`src/rtl/wb_pkg.sv`:
```
// Shared types and defaults for the register-file write-back controller.
package wb_pkg;
    localparam int WB_DATA_W = 32;
    localparam int WB_ADDR_W = 5;

    localparam logic [WB_DATA_W-1:0] ZeroWord = '0;

    typedef struct packed {
        logic [WB_ADDR_W-1:0] addr;
        logic [WB_DATA_W-1:0] data;
    } wb_entry_t;
endpackage

```
`src/rtl/wb_fifo.sv`:
```
// Dual-push / single-pop circular buffer; exposes storage so the owner can scan it.
module wb_fifo
    import wb_pkg::*;
#(
    parameter int  DEPTH = 4,
    parameter type T     = wb_entry_t,
    localparam int PTR_W = $clog2(DEPTH),
    localparam int CNT_W = PTR_W + 1
) (
    input  logic                 clk,
    input  logic                 rst,
    input  logic                 push0,
    input  T                     din0,
    input  logic                 push1,
    input  T                     din1,
    input  logic                 pop,
    output logic [CNT_W-1:0]     count,
    output logic [PTR_W-1:0]     head_ptr,
    output T                     head,
    output T [DEPTH-1:0]         mem
);
    T [DEPTH-1:0]     mem_q, mem_d;
    logic [PTR_W-1:0] head_q, head_d, tail_q, tail_d;
    logic [CNT_W-1:0] count_q, count_d;

    // push1 is only ever asserted together with push0 and lands one slot behind it
    always_comb begin
        mem_d  = mem_q;
        head_d = head_q;
        tail_d = tail_q;
        if (push0) begin
            mem_d[tail_q] = din0;
            tail_d        = tail_q + PTR_W'(1);
        end
        if (push1) begin
            mem_d[tail_q + PTR_W'(1)] = din1;
            tail_d                    = tail_q + PTR_W'(2);
        end
        if (pop) head_d = head_q + PTR_W'(1);
        count_d = count_q + CNT_W'(push0) + CNT_W'(push1) - CNT_W'(pop);
    end

    always_ff @(posedge clk or negedge rst) begin
        if (!rst) begin
            head_q  <= '0;
            tail_q  <= '0;
            count_q <= '0;
        end else begin
            head_q  <= head_d;
            tail_q  <= tail_d;
            count_q <= count_d;
        end
    end

    always_ff @(posedge clk) mem_q <= mem_d;

    assign count    = count_q;
    assign head_ptr = head_q;
    assign head     = mem_q[head_q];
    assign mem      = mem_q;
endmodule

```
`src/rtl/regfile_wb_ctrl.sv`:
```
// Write-back controller: merges load and ALU results in order and owns the register-file write port.
module regfile_wb_ctrl
    import wb_pkg::*;
#(
    parameter int DATA_W = WB_DATA_W,
    parameter int ADDR_W = WB_ADDR_W,
    parameter int DEPTH  = 4
) (
    input  logic              clk,
    input  logic              rst,
    input  logic              ld_valid,
    input  logic [ADDR_W-1:0] ld_addr,
    input  logic [DATA_W-1:0] ld_data,
    output logic              ld_ready,
    input  logic              alu_valid,
    input  logic [ADDR_W-1:0] alu_addr,
    input  logic [DATA_W-1:0] alu_data,
    output logic              alu_ready,
    output logic              write,
    output logic [ADDR_W-1:0] waddr1,
    output logic [DATA_W-1:0] din,
    input  logic [ADDR_W-1:0] raddr1,
    input  logic [ADDR_W-1:0] raddr2,
    output logic              fwd1_hit,
    output logic              fwd2_hit,
    output logic [DATA_W-1:0] fwd1_data,
    output logic [DATA_W-1:0] fwd2_data,
    output logic              wb_empty
);
    localparam int PTR_W = $clog2(DEPTH);
    localparam int CNT_W = PTR_W + 1;

    typedef struct packed {
        logic [ADDR_W-1:0] addr;
        logic [DATA_W-1:0] data;
    } entry_t;

    logic [CNT_W-1:0]   count;
    logic [PTR_W-1:0]   head_ptr;
    entry_t             head, din0, din1;
    entry_t [DEPTH-1:0] mem;
    logic               ld_acc, alu_acc, push0, push1, pop;

    // Readies look only at registered occupancy; ALU needs room for a same-cycle load too
    assign ld_ready  = rst && (count <= CNT_W'(DEPTH - 1));
    assign alu_ready = rst && (count <= CNT_W'(DEPTH - 2));
    assign ld_acc    = ld_valid  && ld_ready;
    assign alu_acc   = alu_valid && alu_ready;

    assign push0 = ld_acc || alu_acc;
    assign push1 = ld_acc && alu_acc;
    assign din0  = ld_acc ? entry_t'{ld_addr, ld_data} : entry_t'{alu_addr, alu_data};
    assign din1  = entry_t'{alu_addr, alu_data};
    assign pop   = (count != '0);

    wb_fifo #(.DEPTH(DEPTH), .T(entry_t)) u_fifo (
        .clk      (clk),
        .rst      (rst),
        .push0    (push0),
        .din0     (din0),
        .push1    (push1),
        .din1     (din1),
        .pop      (pop),
        .count    (count),
        .head_ptr (head_ptr),
        .head     (head),
        .mem      (mem)
    );

    assign write    = pop;
    assign waddr1   = pop ? head.addr : '0;
    assign din      = pop ? head.data : DATA_W'(ZeroWord);
    assign wb_empty = !pop;

    // Scan oldest to youngest so the last match (youngest) wins
    logic [PTR_W-1:0] idx;
    always_comb begin
        fwd1_hit  = 1'b0;
        fwd2_hit  = 1'b0;
        fwd1_data = DATA_W'(ZeroWord);
        fwd2_data = DATA_W'(ZeroWord);
        idx       = head_ptr;
        for (int i = 0; i < DEPTH; i++) begin
            idx = head_ptr + PTR_W'(i);
            if (CNT_W'(i) < count) begin
                if (mem[idx].addr == raddr1) begin
                    fwd1_hit  = 1'b1;
                    fwd1_data = mem[idx].data;
                end
                if (mem[idx].addr == raddr2) begin
                    fwd2_hit  = 1'b1;
                    fwd2_data = mem[idx].data;
                end
            end
        end
    end
endmodule

```
`config.mk`:
```
export PLATFORM = asap7
export DESIGN_NAME = regfile_wb_ctrl
export DESIGN_NICKNAME = d
export VERILOG_FILES = /design/src/rtl/wb_pkg.sv /design/src/rtl/wb_fifo.sv /design/src/rtl/regfile_wb_ctrl.sv
export SDC_FILE = /design/constraint.sdc
export NUM_CORES = 1
export LEC_CHECK = 0
export BUFFER_PORTS_ARGS = -buffer_cell BUFx4_ASAP7_75t_R
export CORE_AREA = 1 1 23.2 23.4
export CORNER = BC
export DETAILED_ROUTE_END_ITERATION = 7
export DIE_AREA = 0 0 24.2 24.4
export PLACE_DENSITY = 0.79
export SYNTH_ARGS = -nofsm -noshare
export SYNTH_HDL_FRONTEND = slang
export SYNTH_HIERARCHICAL = 1
export SYNTH_MINIMUM_KEEP_SIZE = 0
export SYNTH_SLANG_ARGS = --single-unit
```
`constraint.sdc`:
```
# times in ps, capacitances in fF
create_clock -name clk -period 315 [get_ports clk]
set_input_delay 31.5 -clock clk [delete_from_list [all_inputs] [get_ports clk]]
set_output_delay 31.5 -clock clk [all_outputs]
set_load 5 [all_outputs]
```
# Yosys cells after proc, flatten, opt, wreduce, memory -nomap -nowiden
# Cells that the tools add are included.
[totals]
reg_bits = 155
input_bits = 88
out_inout_bits = 107
elab_cells = 105
[op_classes]
add_sub_neg = 8
magnitude_cmp = 14
eq_ne = 8
muxes = 53
n_reduce_logical = 11
[op_table]
columns = ["operator", "count"]
rows = [
  ["$mux W32", 17],
  ["$bmux W37 S2", 4],
  ["$bwmux W148", 2],
  ["$mux W148", 2],
  ["$mux W37", 7],
  ["$demux W37 S2", 2],
  ["$eq A5 B5 Y1", 8],
  ["$lt A2 B3 Y1 const B", 6],
  ["$mux W1", 16],
  ["$logic_and A1 B1 Y1", 7],
  ["$add A2 B2 Y2 const B", 3],
  ["$add A3 B1 Y3", 2],
  ["$le A3 B2 Y1 const B", 2],
  ["$lt A1 B3 Y1 const A", 2],
  ["$lt A2 B3 Y1 const A", 2],
  ["$mux W5", 1],
  ["$add A2 B1 Y2 const B", 2],
  ["$ge A2 B1 Y1 const B", 2],
  ["$mux W2", 2],
  ["$reduce_bool A3 Y1", 1],
  ["$sub A3 B1 Y3", 1],
  ["$reduce_bool A2 Y1", 1],
  ["$logic_not A1 Y1", 1],
  ["$logic_or A1 B1 Y1", 1],
]

# Depth between registers and ports, before layout
# Gate-level depths: netlist of run 1.
[depth]
depth_word = 11
depth_mapped = 13

# Hierarchy
# The synthesis of run 1 kept the hierarchy.
[by_module_without_submodules]
columns = ["mod", "instances", "cells_each", "area_per_inst_um2", "seq_area_each_um2"]
rows = [
  ["regfile_wb_ctrl", 1, 1418, 137.912, 0.000],
  ["wb_fifo", 1, 1107, 130.156, 45.810],
]

# Worst setup path after synthesis of run 1
# Ideal clock, no wire load.
[synth_timing]
path_type = "flip-flop to output port"
from = "register u_fifo.head_q[0] (netlist: u_fifo/head_ptr[0])"
to = "output port fwd1_data[11]"
t_arrival_ps = 312.1
slack_ps = -28.6
stages_incl_launch_ff = 13
cell_sequence = "DFFASRHQNx1 BUFx2 BUFx2 INVx1 INVx2 BUFx2 OA211x2 OR3x1 AND3x1 NAND3x1 BUFx2 AO31x2 OA211x2"
[synth_via]
elab_chain_cells = 11
elab_cells_between_ends = 23
[synth_rtl]
columns = ["item", "line", "text"]
rows = [
  ["start: declaration", "wb_fifo.sv:23", "logic [PTR_W-1:0] head_q, head_d, tail_q, tail_d;"],
  ["start signal: assignment", "wb_fifo.sv:45", "head_q <= '0;"],
  ["start signal: assignment", "wb_fifo.sv:49", "head_q <= head_d;"],
  ["branches (longest 10 deep; another with $add A2 B1 Y2)", "-", ""],
  ["$mux W32 *", "regfile_wb_ctrl.sv:85", "if (CNT_W'(i) < count) begin"],
  ["end: declaration", "regfile_wb_ctrl.sv:26", "output logic [DATA_W-1:0] fwd1_data,"],
]
# Every way passes the cells marked *. The select of a mux whose other input is x is not followed.

# Worst setup path in the final report of run 1
[layout_timing]
from = "register u_fifo.head_q[0] (netlist: u_fifo/head_ptr[0])"
to = "output port fwd2_data[3]"
[layout_via]
elab_chain_cells = 11
elab_cells_between_ends = 23
[layout_rtl]
columns = ["item", "line", "text"]
rows = [
  ["branches (longest 10 deep; another with $add A2 B1 Y2)", "-", ""],
  ["$mux W32 *", "regfile_wb_ctrl.sv:85", ""],
  ["end: declaration", "regfile_wb_ctrl.sv:27", "output logic [DATA_W-1:0] fwd2_data,"],
]
# Marks and branches as above.

==> impl_metrics.env, run 1 <==
export IMPL_slew_limit_headroom_pct=52.6
export IMPL_swShare_pct=46.0
export IMPL_fmax_mhz=2520
export IMPL_chipWidth_microns=24.2
export IMPL_crit_fanout=63
export IMPL_finalSetupViolations=85
export IMPL_drive_gt1_share_pct=43.2
export IMPL_cts_buffers=17
export IMPL_ir_drop_mv=17.2
export IMPL_syn_area_per_cell_sq_um=0.106
export IMPL_hp_class="in2reg"
export IMPL_power_density_nw_per_um2=42000
export IMPL_drv_cap=0
export IMPL_synth_area_sq_um=268
export IMPL_synth_seq_area_share_pct=17.1
export IMPL_critPathKind="reg2out"
export IMPL_worst_pin_slew_ps=152
export IMPL_power_frac_seq_pct=12.9
export IMPL_dp_hpwl_microns=5740
export IMPL_slew_viol_final=0
export IMPL_nNetsFinal=2824
export IMPL_power_switching_w=0.00606
export IMPL_grt_max_degree=75
export IMPL_synth_ff_type="DFFHQNx1"
export IMPL_clock_sinks=155
export IMPL_crit_required_ps=284
export IMPL_wl_microns=7810
export IMPL_async_reset_ff_share_pct=4.52
export IMPL_final_area_sq_um=314
export IMPL_start_util_pct=54.7
export IMPL_dpl_worst_slack_ps=-15.2
export IMPL_cp_start_kind="flip-flop"
export IMPL_syn_inst=2525
export IMPL_hold_viol_final=0
export IMPL_fp_dieH_microns=24.4
export IMPL_yosysWarnings=33
export IMPL_end_kind="output pin"
export IMPL_violations="setup timing"
export IMPL_outcome="finished, violations left"
export IMPL_clock_root_buffer="BUFx8"
export IMPL_drt_iter0_drc=894
export IMPL_grt_pass1_wl_microns=11400
export IMPL_rsz0062_at_grt="true"
export IMPL_clock_skew_ps=6.75
export IMPL_clkLatencyLatePin_ps=61
export IMPL_num_rows=82
export IMPL_clkPwrFrac_pct=8.2
export IMPL_setup_ws_ps=-81.6
export IMPL_htreeDepth=4
export IMPL_routed_wl_m4_microns=1330
export IMPL_placed_area_sq_um=288
export IMPL_m2_length_microns=2790
export IMPL_die_area_sq_um=590
export IMPL_track_usage_pct=15.1
export IMPL_core_sq_um=490
export IMPL_synth_distinct_cells=46
export IMPL_ioPinCount=195
export IMPL_gp_congestion=0.619
export IMPL_area_growth_pct=17.0
export IMPL_cts_tree="built"
export IMPL_postRouteAntennaNets=0
export IMPL_cts_max_path_buffers=2
export IMPL_drt_drc_violations_left=0
export IMPL_leakagePower_nw=223
export IMPL_routedWlPerCell_microns=2.68
export IMPL_critPathArrivalTime_ps=365
export IMPL_period_minus_slack_ps=397
export IMPL_clkTransAtPathRegs_ps=11
export IMPL_combPwrFrac_pct=78.9
export IMPL_wl_m3_microns=3480
export IMPL_grt_pass1_vias=20800
export IMPL_drtPass1Iterations=5
export IMPL_port_buffers=194
export IMPL_via_per_inst=8.61
export IMPL_vias=25100
export IMPL_fin_crit_sh_pct=126
export IMPL_highest_layer="M5"
export IMPL_internal_power_w=0.00711
export IMPL_diodes=0
export IMPL_ys_ff_latch=155
export IMPL_grt_overflow_total=0
worst paths after layout:
check	from	to	slack [ps]	cells after the start
hold / removal	alu_addr[4]	u_fifo/mem[73]	7	3
hold reg to reg	u_fifo/mem[106]	u_fifo/mem[106]	39	1
setup reg to reg	u_fifo/count[0]	u_fifo/mem[46]	23	9
min in group asynchronous	rst	u_fifo/count[2]	11	4
max in group asynchronous	rst	u_fifo/tail_q[1]	286	4
setup / recovery	u_fifo/head_ptr[0]	fwd2_data[3]	-82	9
Yosys cell counts, types with 28 or more instances:
cell / instances / area, sq um
AOI21x1: 71 / 8.28
OA211x2: 269 / 31.4
DFFHQNx1: 148 / 43.2
NAND2x1: 224 / 19.6
AO31x2: 32 / 7.46
INVx1: 280 / 12.2
AO21x1: 335 / 29.3
BUFx3: 49 / 4.29
AO221x1: 32 / 4.67
BUFx2: 172 / 12.5
AO21x2: 28 / 2.86
OA21x2: 107 / 10.9
AOI22x1: 38 / 5.54
AO32x1: 37 / 4.32
NOR2x1: 172 / 15.0
AND4x1: 68 / 6.94
AND2x2: 185 / 16.2
OR3x1: 131 / 11.5
stage by stage:
stage,hold WS [ps],std cells,util [%],total power (W),TNS (ps)
after floorplan,14.6,2531,-,0.00956,0
after global routing,3.86,2911,64.0,0.0135,-5734
after CTS,3.42,2894,63.3,0.0129,-4554
after detailed placement,38.5,2782,58.8,0.0113,-593
after global placement,37.9,2782,58.8,0.0111,-400
final,6.54,2911,64.0,0.0132,-5132
registers in the layout, indices dropped and copies added (netlist names):
register         flops
u_fifo/head_ptr      2
u_fifo/mem         148
u_fifo/tail_q        2
u_fifo/count         3
cells by family (layout without fill, tap and decap cells):
logic type | after synthesis | after routing | share of synthesized area, %
AOI/OAI and AO/OA | 985 | 985 | 41.0
xor gates and xnor gates | 23 | 23 | 1.38
adders and majority gates | 2 | 2 | 0.152
buffers and inverters | 535 | 751 | 12.5
DFF | 155 | 155 | 17.1
other | 1 | 7 | 0.0163
and+or+nand+nor | 824 | 824 | 27.9
worst max-delay path, cell delays in order (launching register included):
cell         delay (ps)
DFFASRHQNx1          50
INVx4                10
BUFx3                17
BUFx3                40
OA211x2              64
AOI21x1              14
AND4x1               22
AO221x1              21
AO21x2               15
BUFx4                20
routing by layer:
metal  track usage, %  up-vias
M6                  0        0
M7                  0        -
M2               38.0    13000
M4               5.18      233
M3               27.8     2563
M5               2.71        0
M1                  -     9243
layout make-up:
type | instances | area (sq um)
sequential | 155 | 45.8
fill | 2507 | 176
tie | 7 | 0.306
tap | 164 | 4.78
clock inverter | 8 | 0.904
multi-input combinational | 1834 | 190
timing repair buffer | 435 | 51.4
clock buffer | 24 | 7.64
inverter | 284 | 12.6
power by group through the flow:
stage          combinational (W)  sequential [W]  clock, W
4_1_cts                   0.0101         0.00170   0.00108
5_1_grt                   0.0107         0.00172   0.00110
3_5_place_dp             0.00953         0.00172         0
2_1_floorplan            0.00788         0.00168         0
3_3_place_gp             0.00941         0.00171         0
6_report                  0.0104         0.00170   0.00107
what timing repair did:
item	4_1_cts	5_1_grt
pin swaps	44	6
gates cloned	24	10
setup buffers	16	7
hold endpoints to repair	47	0
endpoints found under the setup margin	93	93
gates resized for setup	226	42
hold buffers	40	0
cells in the final DEF, fill, tap and decap left out, types with 6 or more instances in the layout:
cell         count
DFFASRHQNx1      7
OR3x1          131
BUFx2           40
AND2x2         184
BUFx4f          14
BUFx3          104
AND4x1          66
BUFx12f         20
BUFx4          130
OA21x2         107
AND3x1           8
NAND2x2          6
XNOR2x2         20
INVx3            7
AOI22x1         38
TIEHIx1          7
BUFx16f         18
AO32x1          37
OA211x2        269
OAI21x1         21
AO21x2          59
AO221x1         32
AOI21x1         71
NAND2x1        220
AO31x2          32
NOR3x1           9
AO21x1         304
OR2x2            7
BUFx6f         123
DFFHQNx1       148
NOR2x1         171
INVx1          278
Power figures use the tool's default switching activity.
==> run 2, diff against run 1 <==
--- a/config.mk
+++ b/config.mk
@@ -6,11 +6,13 @@
 export NUM_CORES = 1
 export LEC_CHECK = 0
 export BUFFER_PORTS_ARGS = -buffer_cell BUFx4_ASAP7_75t_R
-export CORE_AREA = 1 1 23.2 23.4
+export CELL_PAD_IN_SITES_DETAIL_PLACEMENT = 1
+export CELL_PAD_IN_SITES_GLOBAL_PLACEMENT = 1
+export CORE_AREA = 1 1 26.4 26.6
 export CORNER = BC
 export DETAILED_ROUTE_END_ITERATION = 7
-export DIE_AREA = 0 0 24.2 24.4
-export PLACE_DENSITY = 0.79
+export DIE_AREA = 0 0 27.4 27.6
+export PLACE_DENSITY_LB_ADDON = 0.1
 export SYNTH_ARGS = -nofsm -noshare
 export SYNTH_HDL_FRONTEND = slang
 export SYNTH_HIERARCHICAL = 1
==> impl_metrics.env, run 2 (same netlist as run 1, synthesis figures left out) <==
export IMPL_clkTransAtPathRegs_ps=11
export IMPL_postRouteAntennaNets=0
export IMPL_diodes=0
export IMPL_nNetsFinal=2839
export IMPL_clock_sinks=155
export IMPL_critPathKind="reg2out"
export IMPL_vias=24800
export IMPL_cp_cell_sequence="INVx3, BUFx6f, BUFx24, AND2x2, AO21x1, INVx1, AOI21x1, OR3x1, OA211x2, BUFx6f"
export IMPL_via_per_inst=8.27
export IMPL_drv_cap=0
export IMPL_power_switching_w=0.00616
export IMPL_fin_crit_sh_pct=128
export IMPL_routedWlPerCell_microns=2.94
export IMPL_final_cell_mix="AO21x1, INVx1, OA211x2"
export IMPL_end_kind="output pin"
export IMPL_port_buffers=194
export IMPL_crit_buf_inv=5
export IMPL_fmax_mhz=2470
export IMPL_cp_start_kind="flip-flop"
export IMPL_power_frac_seq_pct=12.9
export IMPL_fin_tns_setup_ps=-5116
export IMPL_layout_commonest_cell="AO21x1"
export IMPL_max_stage_delay_ps=47
export IMPL_core_sq_um=643
export IMPL_cpMostUsedCell="BUFx6f"
export IMPL_period_minus_slack_ps=404
export IMPL_wl_microns=8830
export IMPL_clock_skew_ps=6.13
export IMPL_drt_iter0_drc=577
export IMPL_gp_congestion=0.603
export IMPL_crit_family="buffers and inverters"
export IMPL_regToRegStartpoint="u_fifo/count[1]"
export IMPL_crit_slowest_cell="DFFASRHQNx1"
export IMPL_critPathArrivalTime_ps=373
export IMPL_fp_dieH_microns=27.6
export IMPL_finalSetupViolations=79
export IMPL_track_usage_pct=13.2
export IMPL_hold_viol_final=0
export IMPL_dp_cells=2900
export IMPL_chipWidth_microns=27.4
export IMPL_crit_required_ps=284
export IMPL_combPwrFrac_pct=79.5
export IMPL_crit_fanout=70
export IMPL_grt_max_degree=141
export IMPL_drive_gt1_share_pct=43.6
export IMPL_worst_pin_slew_ps=197
export IMPL_internal_power_w=0.00719
export IMPL_violations="setup timing"
export IMPL_ioPinCount=195
export IMPL_grt_overflow_total=0
export IMPL_swShare_pct=46.2
export IMPL_outcome="finished, violations left"
export IMPL_grt_pass1_vias=21600
export IMPL_clkLatencyLatePin_ps=60
export IMPL_slew_limit_headroom_pct=38.5
export IMPL_drtPass1Iterations=5
export IMPL_cts_tree="built"
export IMPL_area_growth_pct=17.8
export IMPL_power_density_nw_per_um2=42300
export IMPL_slew_viol_final=0
export IMPL_clock_root_buffer="BUFx8"
export IMPL_clkPwrFrac_pct=7.6
export IMPL_hp_class="in2reg"
export IMPL_drt_drc_violations_left=0
export IMPL_largest_reg_flops=148
export IMPL_rsz0062_at_grt="true"
export IMPL_cts_buffers=17
export IMPL_dp_hpwl_microns=6730
export IMPL_htreeDepth=4
export IMPL_num_rows=94
export IMPL_grt_pass1_wl_microns=12700
export IMPL_die_area_sq_um=756
export IMPL_finalPower_w=0.0133
export IMPL_startpoint="u_fifo/head_ptr[1]"
export IMPL_ir_drop_mv=10.6
export IMPL_holdWs_ps=5.43
export IMPL_hold_start="alu_data[4]"
export IMPL_start_util_pct=41.7
export IMPL_cts_max_path_buffers=2
export IMPL_final_cells=2997
export IMPL_setup_ws_ps=-89.5
export IMPL_leakagePower_nw=223
==> run 2: changes by cell type in the layout (fill, tap and decap cells not counted), moves of 5 or more <==
cell	before	now
BUFx3	104	136
BUFx12f	20	12
BUFx6f	123	116
AND2x2	184	178
AND2x4	3	9
BUFx4f	14	8
NAND2x1	220	215
NAND2x2	6	11
==> run 2: routing by layer <==
metal | wire, microns | vias to the layer above | track usage, %
M1 | - | 9274 | -
M2 | 4170 | 13900 | 37.5
M3 | 3700 | 1547 | 22.4
M4 | 837 | 112 | 3.17
M5 | 116 | 0 | 1.59
M6 | 0 | 0 | 0
M7 | 0 | - | 0
==> run 2: power groups by stage <==
stage,Sequential [W],Combinational [W],Clock [W]
floorplan,0.00168,0.00788,0
global placement,0.00173,0.00991,0
detailed placement,0.00173,0.0100,0
CTS,0.00171,0.0102,0.00102
global route,0.00173,0.0110,0.00104
finish,0.00172,0.0106,0.00102
==> run 2: worst paths after layout <==
path	depth (start not counted)	to	slack (ps)
max reg2reg	9	u_fifo/mem[7]	11
max in group asynchronous	4	u_fifo/head_ptr[0]	285
min reg2reg	1	u_fifo/mem[100]	39
min	4	u_fifo/mem[78]	5
max	10	fwd1_data[15]	-89
min in group asynchronous	4	u_fifo/tail_q[0]	11
==> run 2: area by class of cell <==
class                           instances  area, sq um
Tie cell                                7        0.306
Clock inverter                          2        0.146
Multi-Input combinational cell       1834          191
Clock buffer                           29         7.64
Sequential cell                       155         45.8
Timing Repair Buffer                  450         51.5
Tap cell                              236         6.88
Fill cell                            4672          327
Inverter                              284         12.6
==> run 2: worst reg2reg max path: cells and delay by family, from the launching register on <==
family,cells,stage delay (ps)
AND/OR/NAND/NOR,3,78
flip-flops,1,44
AO/OA/AOI/OAI,3,103
buffers and inverters,3,69
==> run 2: repair_timing <==
| action | CTS | global route |
|---|---|---|
| hold buffers | 39 | 1 |
| setup endpoints to repair | 93 | 101 |
| endpoints found under the hold margin | 46 | 1 |
| pin swaps | 25 | 52 |
| gates resized for setup | 104 | 102 |
| gates cloned | 4 | 10 |
| setup buffers | 4 | 9 |
==> run 2: per-stage QoR <==
step	setup slack [ps]	area, sq um	util (%)
floorplan	0.200	269	-
global placement	-15.3	295	45.9
detailed placement	-16.4	295	45.9
CTS	-80.6	310	48.2
global route	-87.9	316	49.1
finish	-89.5	316	49.1
==> run 3, diff against run 2 <==
--- a/config.mk
+++ b/config.mk
@@ -13,6 +13,7 @@
 export DETAILED_ROUTE_END_ITERATION = 7
 export DIE_AREA = 0 0 27.4 27.6
 export PLACE_DENSITY_LB_ADDON = 0.1
+export SETUP_SLACK_MARGIN = 2.0
 export SYNTH_ARGS = -nofsm -noshare
 export SYNTH_HDL_FRONTEND = slang
 export SYNTH_HIERARCHICAL = 1
==> constraint.sdc (replaced) <==
# times in ps, capacitances in fF
create_clock -name clk -period 315 [get_ports clk]
set_input_delay 47.25 -clock clk [delete_from_list [all_inputs] [get_ports clk]]
set_output_delay 47.25 -clock clk [all_outputs]
set_load 5 [all_outputs]
==> impl_metrics.env, run 3 (same netlist as run 1, synthesis figures left out) <==
export IMPL_cts_max_path_buffers=2
export IMPL_ioPinCount=195
export IMPL_postRouteAntennaNets=0
export IMPL_hold_viol_final=0
export IMPL_layout_commonest_cell="AO21x1"
export IMPL_multi_input_area_sq_um=191
export IMPL_drive_gt1_share_pct=44.0
export IMPL_nNetsFinal=2850
export IMPL_largest_reg_flops=148
export IMPL_finalPower_w=0.0139
export IMPL_drt_iter0_drc=797
export IMPL_fillerInstances=4649
export IMPL_slew_limit_headroom_pct=62.6
export IMPL_drt_drc_violations_left=0
export IMPL_drv_cap=0
export IMPL_wl_m3_microns=3880
export IMPL_wl_microns=9080
export IMPL_cts_buffers=17
export IMPL_crit_required_ps=268
export IMPL_fin_util_pct=50.2
export IMPL_num_rows=94
export IMPL_clock_skew_ps=6.91
export IMPL_hp_class="in2reg"
export IMPL_critPathArrivalTime_ps=365
export IMPL_clock_root_buffer="BUFx8"
export IMPL_via_per_inst=8.34
export IMPL_fin_crit_sh_pct=131
export IMPL_grt_pass1_wl_microns=13200
export IMPL_clkLatencyLatePin_ps=62
export IMPL_grt_overflow_total=0
export IMPL_critPathKind="reg2out"
export IMPL_power_density_nw_per_um2=43200
export IMPL_fp_dieH_microns=27.6
export IMPL_routed_wl_m4_microns=833
export IMPL_leakagePower_nw=231
export IMPL_worst_pin_slew_ps=120
export IMPL_dpl_worst_slack_ps=-42.1
export IMPL_outcome="finished, violations left"
export IMPL_die_area_sq_um=756
export IMPL_routedWlPerCell_microns=3.02
export IMPL_chipWidth_microns=27.4
export IMPL_end_kind="output pin"
export IMPL_htreeDepth=4
export IMPL_final_cell_mix="AO21x1, INVx1, OA211x2"
export IMPL_finalSetupViolations=97
export IMPL_crit_fanout=32
export IMPL_m2_length_microns=4260
export IMPL_violations="setup timing"
export IMPL_vias=25100
export IMPL_setup_ws_ps=-97.7
export IMPL_slew_viol_final=0
export IMPL_fin_tns_setup_ps=-6521
export IMPL_track_usage_pct=13.8
export IMPL_holdWs_ps=9.23
export IMPL_grt_pass1_vias=22000
export IMPL_period_minus_slack_ps=413
export IMPL_grt_max_degree=75
export IMPL_clkTransAtPathRegs_ps=10
export IMPL_ir_drop_mv=8.93
export IMPL_area_growth_pct=20.4
export IMPL_core_sq_um=643
export IMPL_clock_sinks=155
export IMPL_gp_congestion=0.598
export IMPL_fmax_mhz=2420
export IMPL_cp_start_kind="flip-flop"
export IMPL_cts_tree="built"
export IMPL_port_buffers=194
export IMPL_start_util_pct=41.7
export IMPL_diodes=0
export IMPL_rsz0062_at_grt="true"
export IMPL_seq_area_sq_um=45.8
export IMPL_drtPass1Iterations=6
export IMPL_dp_hpwl_microns=6710
## run 3: changes by cell type in the layout (fill, tap and decap cells not counted), moves of 3 or more
cell / change
BUFx3: +19
BUFx4: -42
AND2x4: -5
BUFx6f: +58
BUFx12f: +12
BUFx4f: -3
AND2x2: +5
BUFx12: -3
BUFx2: -39
INVx5: +3
## run 3: critical path: stages, from the launching register on
cell and delay, ps:
DFFASRHQNx1 48, INVx3 19, BUFx6f 20, NAND2x1 8, OA211x2 33, BUFx3 17, OA21x2 16, OA211x2 28
AND2x4 19, BUFx12f 15, AO221x1 31, AO21x2 20, BUFx6f 14
## run 3: per-layer routing
layer / GRT usage [%] / vias to the layer above / part of all wire [%]
M7: 0 / - / 0
M6: 0 / 0 / 0
M5: 1.59 / 0 / 1.2
M4: 3.00 / 128 / 9.2
M3: 24.4 / 1573 / 43
M2: 38.5 / 14100 / 47
M1: - / 9298 / -
## run 3: path summary, 6_finish.rpt
path / startpoint / endpoint / slack (ps) / cells after the start
max: u_fifo/head_ptr[1] / fwd2_data[12] / -98 / 12
min: alu_data[4] / u_fifo/mem[78] / 9 / 3
max reg2reg: u_fifo/count[1] / u_fifo/mem[91] / 9 / 11
min reg2reg: u_fifo/mem[79] / u_fifo/mem[79] / 42 / 1
max in group asynchronous: rst / u_fifo/head_ptr[0] / 280 / 3
min in group asynchronous: rst / u_fifo/count[2] / 13 / 3
## run 3: report_power, final
part           internal, W  total [W]  switching [W]
combinational      0.00540     0.0111        0.00570
sequential         0.00144    0.00172       0.000274
clock             0.000743    0.00111       0.000366
## run 3: repair_timing
item                       CTS  global route
hold buffers                 2             0
setup buffers               23            10
pin swaps                   13            26
gates resized for setup    302            61
setup endpoints to repair  103           135
hold endpoints to repair     7             0
cloned                      29             1
## run 3: per-stage QoR
| stage | area, sq um | std cells |
|---|---|---|
| after floorplan | 271 | 2531 |
| after global placement | 296 | 2915 |
| after detailed placement | 296 | 2915 |
| after CTS | 320 | 3001 |
| after global routing | 323 | 3009 |
| final | 323 | 3009 |
## run 3: cell type report
class | instances | share of cell area, %
repair buffers | 459 | 17.8
tie cells | 7 | 0.0949
well taps | 236 | 2.13
clock buffers | 26 | 2.46
repair inverters | 1 | 0.0271
clock inverters | 6 | 0.253
inverters | 284 | 3.92
flip-flops and latches | 155 | 14.2
multi-input cells | 1835 | 59.1
